## src/rtl/fetch_pkg.sv

```systemverilog
// Shared fetch-stage types: sequencer states, default boot address and PC alignment helper.
package fetch_pkg;

  typedef enum logic [1:0] {
    BOOT             = 2'd0,
    RUN              = 2'd1,
    REDIRECT_PENDING = 2'd2
  } fetch_state_e;

  localparam logic [31:0] RESET_VECTOR_DEFAULT = 32'h0000_0000;

  function automatic logic [31:0] align_pc(input logic [31:0] addr);
    return {addr[31:2], 2'b00};
  endfunction

endpackage

```

## src/rtl/programCounterInputMux.sv

```systemverilog
// Next-PC source select: in1 = sequential address, in2 = redirect target.
// Purely combinational, no backpressure.
module programCounterInputMux #(
  parameter int WIDTH = 32
) (
  input  logic [WIDTH-1:0] in1,
  input  logic [WIDTH-1:0] in2,
  input  logic             select,
  output logic [WIDTH-1:0] muxOut
);

  assign muxOut = select ? in2 : in1;

endmodule

```

## src/rtl/pc_sequencer.sv

```systemverilog
// Fetch PC sequencer: boot, sequential fetch and branch redirect; new PC visible one cycle after acceptance.
// Holds PC while imemReady=0 or stall=1; a redirect seen while memory is busy is parked until the fetch completes.
module pc_sequencer
  import fetch_pkg::*;
#(
  parameter logic [31:0] RESET_VECTOR = RESET_VECTOR_DEFAULT,
  parameter int unsigned PC_STEP      = 4
) (
  input  logic        clk,
  input  logic        resetN,
  input  logic        stall,
  input  logic        branchTaken,
  input  logic [31:0] branchTarget,
  input  logic        imemReady,
  output logic        imemReq,
  output logic [31:0] pcOut,
  output logic        pcIncrementOrJump,
  output logic        flushIfId
);

  localparam logic [31:0] STEP = 32'(PC_STEP);

  fetch_state_e state_q, state_d;
  logic [31:0]  pc_q, pc_d;
  logic [31:0]  pending_target_q, pending_target_d;
  logic [31:0]  aligned_target;
  logic [31:0]  redirect_target;
  logic [31:0]  next_pc;
  logic         pc_load;

  assign aligned_target  = align_pc(branchTarget);
  // A branch arriving in the completion cycle is newer than the parked target.
  assign redirect_target = branchTaken ? aligned_target : pending_target_q;

  programCounterInputMux #(.WIDTH(32)) u_next_pc_mux (
    .in1    (pc_q + STEP),
    .in2    (redirect_target),
    .select (pcIncrementOrJump),
    .muxOut (next_pc)
  );

  always_comb begin
    state_d           = state_q;
    pending_target_d  = pending_target_q;
    imemReq           = 1'b0;
    flushIfId         = 1'b0;
    pcIncrementOrJump = 1'b0;
    pc_load           = 1'b0;

    case (state_q)
      BOOT: state_d = RUN;
      RUN: begin
        imemReq = 1'b1;
        if (branchTaken) begin
          flushIfId = 1'b1;
          if (imemReady) begin
            pcIncrementOrJump = 1'b1;
            pc_load           = 1'b1;
          end else begin
            pending_target_d = aligned_target;
            state_d          = REDIRECT_PENDING;
          end
        end else if (imemReady && !stall) begin
          pc_load = 1'b1;
        end
      end
      REDIRECT_PENDING: begin
        imemReq = 1'b1;
        if (branchTaken) begin
          flushIfId        = 1'b1;
          pending_target_d = aligned_target;
        end
        if (imemReady) begin
          flushIfId         = 1'b1;
          pcIncrementOrJump = 1'b1;
          pc_load           = 1'b1;
          state_d           = RUN;
        end
      end
      default: state_d = BOOT;
    endcase

    // Outputs are quiet for the whole reset cycle, whatever state we were in.
    if (!resetN) begin
      imemReq           = 1'b0;
      flushIfId         = 1'b0;
      pcIncrementOrJump = 1'b0;
      pc_load           = 1'b0;
    end

    pc_d = pc_load ? next_pc : pc_q;
  end

  always_ff @(posedge clk) begin
    if (!resetN) begin
      state_q          <= BOOT;
      pc_q             <= RESET_VECTOR;
      pending_target_q <= 32'h0000_0000;
    end else begin
      state_q          <= state_d;
      pc_q             <= pc_d;
      pending_target_q <= pending_target_d;
    end
  end

  assign pcOut = pc_q;

endmodule

```

## config.mk

```make
export PLATFORM = ihp-sg13g2
export DESIGN_NAME = pc_sequencer
export DESIGN_NICKNAME = d
export VERILOG_FILES = /design/src/rtl/fetch_pkg.sv /design/src/rtl/programCounterInputMux.sv /design/src/rtl/pc_sequencer.sv
export SDC_FILE = /design/constraint.sdc
export NUM_CORES = 1
export LEC_CHECK = 0
export BUFFER_PORTS_ARGS = -buffer_cell sg13g2_buf_2
export CELL_PAD_IN_SITES_DETAIL_PLACEMENT = 1
export CELL_PAD_IN_SITES_GLOBAL_PLACEMENT = 1
export CORE_MARGIN = 30
export CORE_UTILIZATION = 31
export CTS_CLUSTER_DIAMETER = 120
export DETAILED_ROUTE_END_ITERATION = 8
export HOLD_SLACK_MARGIN = 0.05
export PLACE_DENSITY_LB_ADDON = 0.1
export SYNTH_ARGS = -nofsm -noshare
export SYNTH_HDL_FRONTEND = slang
export SYNTH_SLANG_ARGS = --single-unit
```

## constraint.sdc

```tcl
create_clock -name clk -period 1.8 [get_ports clk]
set_input_delay 0.09 -clock clk [delete_from_list [all_inputs] [get_ports clk]]
set_output_delay 0.09 -clock clk [all_outputs]
set_load 0.005 [all_outputs]
```

==> results of run 1 <==
==> cells in the mapped netlist (all sizes together), types with 4 or more instances <==
| library cell | n | share of area (%) |
|---|---|---|
| a21oi | 59 | 7.7 |
| and2 | 6 | 0.79 |
| and3 | 5 | 0.92 |
| and4 | 4 | 0.84 |
| buf | 37 | 5.7 |
| dfrbpq | 66 | 47 |
| inv | 10 | 0.81 |
| mux2 | 30 | 7.9 |
| nand2 | 44 | 4.6 |
| nand3 | 39 | 5.1 |
| nand4 | 8 | 1.3 |
| nor2 | 9 | 0.94 |
| nor3 | 15 | 2.1 |
| nor4 | 18 | 3.1 |
| o21ai | 27 | 3.5 |
| xnor2 | 20 | 4.2 |
==> through the flow <==
step / std cells / area (um^2) / hold WS [ns] / total power [mW]
floorplan: 485 / 7400 / 0.204 / 2.26
global placement: 562 / 7970 / 0.271 / 2.36
detailed placement: 562 / 7970 / 0.269 / 2.37
CTS: 623 / 9290 / 0.0966 / 4.35
global route: 623 / 9290 / 0.102 / 4.45
finish: 623 / 9290 / 0.108 / 4.31
==> power groups by stage <==
stage / Sequential [mW] / Combinational [mW] / Clock (mW)
floorplan: 2.09 / 0.169 / 0
global placement: 2.10 / 0.265 / 0
detailed placement: 2.10 / 0.270 / 0
CTS: 2.08 / 0.310 / 1.96
global route: 2.08 / 0.344 / 2.02
finish: 2.08 / 0.305 / 1.92
==> routing by layer <==
metal | global-route usage (%) | vias up | routed length (um)
Metal2 | 12.4 | 1555 | 8970
Metal1 | - | 1872 | -
Metal5 | 0 | - | 0
Metal4 | 0 | 0 | 91
Metal3 | 8.98 | 22 | 8060
==> cells by family (layout without fill, tap and decap cells) <==
group / Yosys count / count (layout) / synth area share, %
simple gates: 163 / 163 / 22.1
compound gates: 90 / 90 / 12.0
flops: 66 / 66 / 46.6
buf+inv: 47 / 185 / 6.47
mux: 30 / 30 / 7.85
xor+xnor: 23 / 23 / 4.82
other cells: 1 / 66 / 0.105
==> final cells by class <==
type,instances,area share [%]
multi-input cells,306,34.9
clock buffers,17,8.06
flip-flops and latches,66,34.8
clock inverters,14,0.820
repair buffers,144,15.6
tie cells,66,5.16
inverters,10,0.605
==> flip-flops by register name, summed over array words and instances (netlist names) <==
register,flops
pending_target_q,32
state_q,2
pcOut,32
==> final timing paths <==
| check | startpoint | endpoint | slack [ns] | cells after the start |
|---|---|---|---|---|
| max | state_q[0] | pending_target_q[18] | 0.26 | 6 |
| min | branchTarget[28] | pending_target_q[28] | 0.11 | 3 |
| max reg2reg | state_q[0] | pending_target_q[18] | 0.26 | 6 |
| min reg2reg | pending_target_q[1] | pending_target_q[1] | 0.28 | 1 |
==> worst max-delay path, cell delays in order, from the launching register on <==
cell and delay (ns):
dfrbpq_1 0.26, nand2b_1 0.11, o21ai_1 0.37, buf_1 0.28, buf_1 0.19, nand3_1 0.12
a21oi_1 0.08
==> what timing repair did <==
item | CTS | global route
endpoints found under the setup margin | 0 | 8
hold endpoints to repair | 32 | 0
hold buffers | 30 | 0
setup buffers | 0 | 0
gates resized for setup | 0 | 1
==> results.md, run 1 <==
| Group | Quantity | This run |
| --- | --- | --- |
| floorplanning | I/O pin cnt | 72 |
| sta | Number of endpoints failing setup at the final stage | 0 |
| power | Maximum resistive drop on vdd | 4300 uV |
| clock tree | CTS Buf Count | 17 |
| setup path | Startpoint kind of the worst setup timing path | flip-flop |
| routing | Final wirelength | 17100 um |
| sta | Rel. slew slack | 82.6% |
| clock tree | Clock sink count | 66 |
| global routing | Pin count of the biggest net entering global routing | 17 |
| setup path | CP arrival | 1.71 ns |
| clock tree | Clock transition at the register clock pins on the worst setup and hold paths after CTS | 0.03 ns |
| sta | Pins over their fanout limit | 1 |
| place | Pre-CTS WS | 0.168 ns |
| sta | Setup repair after global routing missed its margin | false |
| clock tree | CTS Root Buffer Type | buf_8 |
| sta | Number of pins exceeding their max-slew limit in the final report | 0 |
| status | Failing checks | fanout limit |
| worst hold path | Class of the tightest hold or removal check | primary input to flip-flop |
| routing | Post-detailed-route DRC marker count | 0 |
| final layout | Most common library cell in the layout ignoring fill and taps | buf_2 |
| power | Proportion of power drawn by the clock network | 44.6% |
| global routing | Total grt overflow | 0 |
| synth | Post-synthesis area per instance | 16.5 um^2 |
| sta | Final clock skew | 0.0127 ns |
| power | Power dissipated by switching net loads | 756 uW |
| sta | Number of failing hold endpoints at the final stage | 0 |
| floorplanning | Number of tap instances | 0 |
| floorplanning | Die Outline Area | 43900 um^2 |
| floorplanning | Starting density of the core | 31.5% |
| final layout | Diodes inserted | 0 |
| synth | Register bit total from synthesis | 66 |
| power | Combinational cell fraction of total power | 7.1% |
| setup path | Critical path start-end classification | flip-flop to flip-flop |
| sta | Shortest clock period the worst path allows after layout | 1.54 ns |
| routing | Number of DRC violations after detailed-routing iteration 0 | 156 |
| clock tree | Maximum level of the CTS H-tree | 4 |
| setup path | Critical path capture point type | flip-flop |
| setup path | Required time reported for the critical path endpoint | 1.96 ns |
| clock tree | TritonCTS clock tree | built |
| routing | Number of vias after detailed routing | 3449 |
| synth | Syn Std Cell Area | 6930 um^2 |
| final layout | Sequential standard cell area | 3230 um^2 |
| clock tree | Clk buf depth | 2 |
| final layout | Post-synthesis to final-layout area growth | 34.1% |
| global routing | Number of antenna violations at the first check in global routing | 0 |
| job | Count of max-cap constraint violations | 0 |
| place | Count of input and output buffers | 69 |
| final layout | Filler Cell Count | 1555 |
| sta | Actual transition at the worst max-transition pin | 0.436 ns |
| power | Internal Power | 3.55 mW |
| setup path | Largest fanout on the critical path | 8 |
| sta | Setup Total Neg Slack | 0 ns |
| status | Run status | complete, but fails checks |
| routing | Antenna Nets Post-Route | 0 |
| global routing | Global-route wire length before repair | 26200 um |
| power | Power per standard cell area | 464 nW/um^2 |
| synth | Dominant register cell in the synthesized netlist | dfrbpq_1 |
| power | Static leakage | 791 nW |
| final layout | Share of cells above drive strength 1 | 15.1% |
| routing | First drt pass iteration count | 4 |
| final layout | Final nets | 648 |
| sta | Final setup margin | 0.259 ns |
| final layout | Most used cells in the layout excluding fill and tap cells | buf_2 (70), dfrbpq_1 (66), tiehi (66) |
| place | Half-perimeter wire length of the detailed placement result | 13700 um |
| final layout | End-of-flow core utilization | 42.2% |
| floorplanning | Horizontal die dimension | 210 um |
| floorplanning | Site row count | 39 |
| power | Share of power burned in registers | 48.3% |
| power | Switching fraction of total power | 17.6% |
| place | Final RePlAce weighted congestion | 0.507 |
| floorplanning | Total core area | 22000 um^2 |
| clock tree | Worst skew pair latency | 0.30 ns |
| synth | Post-Synthesis Cells | 420 |
| global routing | Vias in the first global route | 3790 |
| final layout | Area taken by multi-input logic gates | 3250 um^2 |
| global routing | Total track usage | 5.25% |
| sta | Max Fclk | 649 MHz |
| routing | Average wire length per cell after detail routing | 27.5 um |
| synth | Seq/Total Area, Yosys | 46.6% |
| floorplanning | Die H | 210 um |
| routing | Drt via density | 5.54 |
| sta | Period utilization | 85.6% |
| synth | Synthesis warning total | 1 |
| synth | Number of distinct library cell variants in the gate-level netlist after synthesis | 34 |
Note: power is estimated with default switching activity, not from simulation.
==> run 2: changes to the inputs <==
--- a/config.mk
+++ b/config.mk
@@ -10,6 +10,7 @@
 export CELL_PAD_IN_SITES_GLOBAL_PLACEMENT = 1
 export CORE_MARGIN = 30
 export CORE_UTILIZATION = 31
+export CTS_BUF_LIST = sg13g2_buf_16
 export CTS_CLUSTER_DIAMETER = 120
 export DETAILED_ROUTE_END_ITERATION = 8
 export HOLD_SLACK_MARGIN = 0.05
==> results.md, run 2 (synthesized netlist as in run 1, its figures left out) <==
| Group | Quantity | This run | Delta |
| --- | --- | --- | --- |
| sta | Number of endpoints failing setup at the final stage | 0 | unchanged |
| setup path | Critical path start-end classification | flip-flop to flip-flop | unchanged |
| routing | Average wire length per cell after detail routing | 28.1 um | was 27.5 um |
| sta | Setup Total Neg Slack | 0 ns | unchanged |
| global routing | Global-route wire length before repair | 25500 um | was 26200 um |
| final layout | Most common library cell in the layout ignoring fill and taps | buf_2 | unchanged |
| sta | Actual transition at the worst max-transition pin | 0.438 ns | was 0.436 ns |
| setup path | Largest fanout on the critical path | 8 | unchanged |
| power | Post-route total power | 4.31 mW | about the same |
| setup path | Critical path capture point type | flip-flop | unchanged |
| setup path | Required time reported for the critical path endpoint | 1.88 ns | was 1.96 ns |
| sta | Number of pins exceeding their max-slew limit in the final report | 0 | unchanged |
| place | Number of cells in the design after placement | 562 | unchanged |
| floorplanning | I/O pin cnt | 72 | unchanged |
| place | Count of input and output buffers | 69 | unchanged |
| global routing | Metal3 track demand over resource | 8.86% | was 8.98% |
| power | Share of power burned in registers | 48.3% | about the same |
| power | Combinational cell fraction of total power | 6.4% | was 7.1% |
| power | Proportion of power drawn by the clock network | 45.4% | was 44.6% |
| power | Internal Power | 3.56 mW | was 3.55 mW |
| clock tree | Clk buf depth | 2 | unchanged |
| power | Switching fraction of total power | 17.5% | was 17.6% |
| routing | Number of DRC violations after detailed-routing iteration 0 | 127 | was 156 |
| routing | Drt via density | 5.63 | was 5.54 |
| final layout | Final design area excluding fillers | 8940 um^2 | was 9290 um^2 |
| place | Placed Area | 7970 um^2 | unchanged |
| sta | Final clock skew | 0.0126 ns | was 0.0127 ns |
| clock tree | Worst skew pair latency | 0.22 ns | was 0.30 ns |
| routing | Length of routed Metal4 wiring | 175 um | was 91 um |
| clock tree | CTS Buf Count | 17 | unchanged |
| final layout | Final nets | 625 | was 648 |
| final layout | Share of cells above drive strength 1 | 15.7% | was 15.1% |
| floorplanning | Die H | 210 um | unchanged |
| floorplanning | Horizontal die dimension | 210 um | unchanged |
| floorplanning | Die Outline Area | 43900 um^2 | unchanged |
| status | Failing checks | fanout limit | unchanged |
| place | Half-perimeter wire length of the detailed placement result | 13700 um | unchanged |
| routing | Wire length the detailed router placed on Metal2 | 8680 um | was 8970 um |
| power | Static leakage | 808 nW | was 791 nW |
| routing | Antenna Nets Post-Route | 0 | unchanged |
| power | Power dissipated by switching net loads | 755 uW | was 756 uW |
| status | Run status | complete, but fails checks | unchanged |
| clock tree | Total setup buffers inserted after CTS | 0 | unchanged |
| routing | Number of vias after detailed routing | 3379 | was 3449 |
| clock tree | TritonCTS clock tree | built | unchanged |
| global routing | Total track usage | 5.14% | was 5.25% |
| sta | Period utilization | 85.6% | about the same |
| setup path | Depth of the worst register-to-register path | 6 | unchanged |
| global routing | Number of antenna violations at the first check in global routing | 0 | unchanged |
| final layout | Diodes inserted | 0 | unchanged |
| floorplanning | Total core area | 22000 um^2 | unchanged |
| place | Final RePlAce weighted congestion | 0.507 | unchanged |
| routing | First drt pass iteration count | 4 | unchanged |
| routing | Post-detailed-route DRC marker count | 0 | unchanged |
| sta | Rel. slew slack | 82.5% | was 82.6% |
| floorplanning | Site row count | 39 | unchanged |
| clock tree | CTS Root Buffer Type | buf_16 | was buf_8 |
| global routing | Metal4 track demand over resource in global routing | 0% | unchanged |
| place | Pre-CTS WS | 0.168 ns | unchanged |
| clock tree | Maximum level of the CTS H-tree | 4 | unchanged |
| final layout | Most used cells in the layout excluding fill and tap cells | buf_2 (70), dfrbpq_1 (66), tiehi (66) | unchanged |
| routing | Final wirelength | 16900 um | was 17100 um |
| final layout | Number of non-filler instances in the completed layout | 600 | was 623 |
| setup path | CP arrival | 1.62 ns | was 1.71 ns |
| power | Power per standard cell area | 483 nW/um^2 | was 464 nW/um^2 |
| sta | Pins over their fanout limit | 1 | unchanged |
| global routing | Pin count of the biggest net entering global routing | 17 | unchanged |
| sta | Number of failing hold endpoints at the final stage | 0 | unchanged |
| routing | Metal3 wire length | 8020 um | was 8060 um |
| global routing | Vias in the first global route | 3669 | was 3790 |
| sta | Setup repair after global routing missed its margin | false | unchanged |
| final layout | Post-synthesis to final-layout area growth | 29.0% | was 34.1% |
| global routing | Fraction of Metal2 tracks used by global routing | 12.0% | was 12.4% |
| worst hold path | Class of the tightest hold or removal check | primary input to flip-flop | unchanged |
| setup path | Startpoint kind of the worst setup timing path | flip-flop | unchanged |
| power | Maximum resistive drop on vdd | 4280 uV | was 4300 uV |
| sta | Final setup margin | 0.260 ns | was 0.259 ns |
| floorplanning | Starting density of the core | 31.5% | unchanged |
| sta | Shortest clock period the worst path allows after layout | 1.54 ns | about the same |
| job | Count of max-cap constraint violations | 0 | unchanged |
| floorplanning | Number of tap instances | 0 | unchanged |
| clock tree | Clock transition at the register clock pins on the worst setup and hold paths after CTS | 0.02 ns | was 0.03 ns |
| global routing | Global-route layer with the greatest usage | Metal2 | unchanged |
| clock tree | Clock sink count | 66 | unchanged |
| sta | Max Fclk | 649 MHz | about the same |
| global routing | Total grt overflow | 0 | unchanged |
| worst hold path | Hold Path Cell Cnt | 3 | unchanged |
## run 2: changes by cell type in the layout (fill, tap and decap cells not counted), sizes merged
cell and delta:
dlygate4sd3 -23
## run 2: stage by stage
step	hold WS [ns]	utilization, %
floorplan	0.204	-
global placement	0.271	36.2
detailed placement	0.269	36.2
CTS	0.0525	40.3
global route	0.0551	40.6
finish	0.0656	40.6
## run 2: power groups by stage
stage	registers, mW	clock network [mW]	logic [mW]
detailed placement	2.10	0	0.270
global route	2.09	2.05	0.311
finish	2.08	1.96	0.274
global placement	2.10	0	0.265
floorplan	2.09	0	0.169
CTS	2.08	1.99	0.275
## run 2: layout make-up
class	count	area, um^2
clock buffer	17	771
clock inverter	14	76.2
fill	1572	13100
inverter	10	56.2
multi-input combinational	306	3250
sequential	66	3230
tie	66	479
timing repair buffer	121	1080
## run 2: worst paths after layout
| path | start | end | slack [ns] |
|---|---|---|---|
| hold / removal | branchTarget[8] | pending_target_q[8] | 0.07 |
| hold reg to reg | pending_target_q[1] | pending_target_q[1] | 0.28 |
| setup reg to reg | state_q[0] | pending_target_q[18] | 0.26 |
| setup / recovery | state_q[0] | pending_target_q[18] | 0.26 |
## run 2: critical path: stages (launching register included)
cell and delay, ns:
dfrbpq_1 0.26, nand2b_1 0.11, o21ai_1 0.37, buf_1 0.27, buf_1 0.19, nand3_1 0.12, a21oi_1 0.08
## run 2: what timing repair did
action	CTS	global route
resized for setup	0	1
hold buffers	3	4
endpoints found under the setup margin	0	8
hold endpoints to repair	3	4
## run 2: layer usage
layer	up-vias	share of wire, %
Metal3	29	48
Metal2	1525	51
Metal4	0	1.0
Metal1	1825	-
Metal5	-	0
==> run 3: changes to the inputs <==
--- a/config.mk
+++ b/config.mk
@@ -5,6 +5,7 @@
 export SDC_FILE = /design/constraint.sdc
 export NUM_CORES = 1
 export LEC_CHECK = 0
+export ABC_AREA = 1
 export BUFFER_PORTS_ARGS = -buffer_cell sg13g2_buf_2
 export CELL_PAD_IN_SITES_DETAIL_PLACEMENT = 1
 export CELL_PAD_IN_SITES_GLOBAL_PLACEMENT = 1
==> results.md, run 3 <==
| Group | Quantity | This run | Delta |
| --- | --- | --- | --- |
| status | Run status | complete, but fails checks | unchanged |
| status | Failing checks | fanout limit, setup timing | was fanout limit |
| final layout | Most common library cell in the layout ignoring fill and taps | buf_2 | unchanged |
| global routing | Fraction of Metal2 tracks used by global routing | 13.3% | was 12.0% |
| global routing | Vias in the first global route | 4031 | was 3669 |
| place | Final RePlAce weighted congestion | 0.507 | about the same |
| synth | Multiplexer fraction of the synthesized cell area | 0% | was 7.85% |
| final layout | Final nets | 717 | was 625 |
| routing | Antenna Nets Post-Route | 0 | unchanged |
| global routing | Global-route layer with the greatest usage | Metal2 | unchanged |
| synth | Yosys top cell by area | dfrbpq_1 | unchanged |
| sta | Setup Total Neg Slack | -3.26 ns | was 0 ns |
| synth | Post-synthesis area per instance | 14.3 um^2 | was 16.5 um^2 |
| setup path | Critical path capture point type | flip-flop | unchanged |
| sta | Pins over their fanout limit | 1 | unchanged |
| setup path | Startpoint kind of the worst setup timing path | flip-flop | unchanged |
| setup path | Largest fanout on the critical path | 3 | was 8 |
| sta | Max Fclk | 438 MHz | was 649 MHz |
| floorplanning | I/O pin cnt | 72 | unchanged |
| floorplanning | Total core area | 21000 um^2 | was 22000 um^2 |
| worst hold path | Class of the tightest hold or removal check | primary input to flip-flop | unchanged |
| synth | Simple-gate area share of the yosys netlist | 18.4% | was 22.1% |
| power | Internal Power | 3.50 mW | was 3.56 mW |
| synth | Top cells by instance count after synthesis | a21oi_1 (76), dfrbpq_1 (66), inv_1 (66), nand2_1 (59), nor2_1 (47) | was dfrbpq_1 (66), a21oi_1 (59), nand2_1 (44), nand3_1 (39), mux2_1 (30) |
| clock tree | Clock transition at the register clock pins on the worst setup and hold paths after CTS | 0.02 ns | about the same |
| place | Pre-CTS WS | -0.531 ns | was 0.168 ns |
| sta | Hold Worst Slack | 0.0667 ns | was 0.0656 ns |
| global routing | Number of antenna violations at the first check in global routing | 0 | unchanged |
| power | Static leakage | 714 nW | was 808 nW |
| global routing | Total grt overflow | 0 | unchanged |
| global routing | Global-route wire length before repair | 26600 um | was 25500 um |
| synth | Combinational family with the most area after synthesis | compound AO/OA/AOI/OAI gates | was simple AND/OR/NAND/NOR gates |
| power | Power dissipated by switching net loads | 726 uW | was 755 uW |
| setup path | CP arrival | 2.37 ns | was 1.62 ns |
| sta | Number of pins exceeding their max-slew limit in the final report | 0 | unchanged |
| synth | Post-Synthesis Cells | 466 | was 420 |
| sta | Number of endpoints failing setup at the final stage | 12 | was 0 |
| power | Maximum resistive drop on vdd | 6320 uV | was 4280 uV |
| routing | Drt via density | 5.36 | was 5.63 |
| sta | Shortest clock period the worst path allows after layout | 2.28 ns | was 1.54 ns |
| floorplanning | Horizontal die dimension | 207 um | was 210 um |
| floorplanning | Site row count | 38 | was 39 |
| synth | Syn Std Cell Area | 6660 um^2 | was 6930 um^2 |
| routing | First drt pass iteration count | 4 | unchanged |
| setup path | Capture point of the worst reg-to-reg path | pcOut[31] | was pending_target_q[18] |
| worst hold path | Endpoint of the worst hold-timing path | pending_target_q[26] | was pending_target_q[8] |
| routing | Number of DRC violations after detailed-routing iteration 0 | 116 | was 127 |
| clock tree | Clk buf depth | 2 | unchanged |
| sta | Actual transition at the worst max-transition pin | 0.206 ns | was 0.438 ns |
| job | Count of max-cap constraint violations | 0 | unchanged |
| setup path | Worst reg-to-reg setup slack | -0.48 ns | was 0.26 ns |
| floorplanning | Die H | 207 um | was 210 um |
| setup path | Critical path start-end classification | flip-flop to flip-flop | unchanged |
| final layout | Most used cells in the layout excluding fill and tap cells | buf_2 (78), inv_1 (75), a21oi_1 (74) | was buf_2 (70), dfrbpq_1 (66), tiehi (66) |
| final layout | Share of cells above drive strength 1 | 17.6% | was 15.7% |
| global routing | Metal3 track demand over resource | 9.14% | was 8.86% |
| global routing | Total track usage | 5.49% | was 5.14% |
| sta | Period utilization | 127% | was 85.6% |
| synth | Register bit total from synthesis | 66 | unchanged |
| synth | Synthesized-area fraction occupied by ao, oa, aoi and oai cells | 22.2% | was 12.0% |
| routing | Post-detailed-route DRC marker count | 0 | unchanged |
| synth | Largest cells by area after synthesis | dfrbpq_1 (49%), a21oi_1 (10%), nand2_1 (6.4%), a22oi_1 (5.5%), inv_1 (5.4%) | was dfrbpq_1 (47%), mux2_1 (7.9%), a21oi_1 (7.7%), nand3_1 (5.1%), nand2_1 (4.6%) |
| synth | Top-count cell post-synth | a21oi_1 | was dfrbpq_1 |
| setup path | Depth of the worst register-to-register path | 19 | was 6 |
| place | Half-perimeter wire length of the detailed placement result | 13600 um | was 13700 um |
| synth | Dominant register cell in the synthesized netlist | dfrbpq_1 | unchanged |
| floorplanning | Die Outline Area | 42700 um^2 | was 43900 um^2 |
| sta | Final setup margin | -0.482 ns | was 0.260 ns |
| routing | Average wire length per cell after detail routing | 24.9 um | was 28.1 um |
| final layout | Post-synthesis to final-layout area growth | 37.2% | was 29.0% |
| floorplanning | Starting density of the core | 31.8% | was 31.5% |
| floorplanning | Number of tap instances | 0 | unchanged |
| final layout | End-of-flow core utilization | 43.6% | was 40.6% |
| setup path | Timing startpoint of the critical path | pcOut[3] | was state_q[0] |
| final layout | Diodes inserted | 0 | unchanged |
| clock tree | Clock sink count | 66 | unchanged |
| global routing | Pin count of the biggest net entering global routing | 17 | unchanged |
| sta | Final clock skew | 0.0105 ns | was 0.0126 ns |
| power | Power per standard cell area | 463 nW/um^2 | was 483 nW/um^2 |
| synth | Area fraction of the dominant cell type after synthesis | 48.6% | was 46.6% |
| sta | Setup repair after global routing missed its margin | true | was false |
| worst hold path | Launch instance of the worst min-delay path | branchTarget[26] | was branchTarget[8] |
| sta | Rel. slew slack | 91.8% | was 82.5% |
| power | Share of power burned in registers | 48.4% | was 48.3% |
| power | Proportion of power drawn by the clock network | 46.2% | was 45.4% |
| setup path | Required time reported for the critical path endpoint | 1.89 ns | was 1.88 ns |
| power | Combinational cell fraction of total power | 5.5% | was 6.4% |
| synth | Xor/xnor share of the synthesized area | 1.53% | was 4.82% |
| clock tree | TritonCTS clock tree | built | unchanged |
| clock tree | Worst skew pair latency | 0.22 ns | about the same |
| setup path | Reg2reg start | pcOut[3] | was state_q[0] |
| synth | Number of distinct library cell variants in the gate-level netlist after synthesis | 29 | was 34 |
| routing | Final wirelength | 17200 um | was 16900 um |
| clock tree | CTS Root Buffer Type | buf_16 | unchanged |
| synth | Synthesis warning total | 1 | unchanged |
| clock tree | CTS Buf Count | 17 | unchanged |
| clock tree | Maximum level of the CTS H-tree | 4 | unchanged |
| synth | Seq/Total Area, Yosys | 48.6% | was 46.6% |
| global routing | Metal4 track demand over resource in global routing | 0% | unchanged |
| worst hold path | Hold Path Cell Cnt | 3 | unchanged |
| power | Switching fraction of total power | 17.2% | was 17.5% |
| routing | Number of vias after detailed routing | 3711 | was 3379 |
| place | Count of input and output buffers | 69 | unchanged |
| sta | Number of failing hold endpoints at the final stage | 0 | unchanged |
-- run 3: layout make-up --
class	count	area, um^2
sequential	66	3240
clock inverter	14	76.2
fill	1572	11800
timing repair buffer	157	1360
clock buffer	17	771
tie	66	479
multi-input combinational	305	2830
inverter	67	379
-- run 3: logic make-up after synthesis --
family                 Yosys count
AO/OA/AOI/OAI                  149
AND/OR/NAND/NOR                149
buffers and inverters           94
flip-flops                      66
XOR/XNOR                         7
other                            1
-- run 3: how the worst max path moves through the flow --
stage,to,cells after the start
floorplan,pcOut[31],17
CTS,pcOut[31],19
finish,pcOut[31],19
global route,pcOut[31],19
global placement,pcOut[31],19
detailed placement,pcOut[31],19
-- run 3: power by group through the flow --
stage / registers [mW] / logic [mW] / clock network, mW
after global placement: 2.06 / 0.223 / 0
after floorplan: 2.06 / 0.127 / 0
after CTS: 2.04 / 0.232 / 1.99
after detailed placement: 2.06 / 0.225 / 0
after global routing: 2.05 / 0.265 / 2.05
final: 2.04 / 0.231 / 1.95
-- run 3: per-layer routing --
metal | vias up | wire [um]
Metal1 | 1990 | -
Metal2 | 1695 | 9200
Metal3 | 26 | 7890
Metal4 | 0 | 126
Metal5 | - | 0
-- run 3: critical path, stage by stage (launching register included) --
cell      delay, ns
dfrbpq_2       0.18
nand2_2        0.06
nor3_2         0.09
nand4_1        0.16
buf_2          0.13
nor3_2         0.08
nand4_1        0.17
nor3_2         0.12
nand4_1        0.10
buf_2          0.11
nor3_2         0.08
nand4_1        0.17
nor3_2         0.13
nand3_1        0.15
nor3_2         0.13
nand2_1        0.07
nand2_1        0.04
nand3_1        0.07
nand2_1        0.06
a21oi_2        0.05
-- run 3: timing repair --
action / 4_1_cts / 5_1_grt
hold buffers: 4 / 1
endpoints found under the hold margin: 4 / 1
cloned: 0 / 0
setup buffers: 10 / 6
pin swaps: 7 / 8
setup endpoints to repair: 14 / 29
gates resized for setup: 4 / 18
-- run 3: through the flow --
stage | std cells | power, mW | cell area [um^2]
floorplan | 531 | 2.18 | 7130
global placement | 648 | 2.28 | 8070
detailed placement | 648 | 2.28 | 8070
CTS | 688 | 4.26 | 9030
global route | 692 | 4.37 | 9130
finish | 692 | 4.23 | 9130
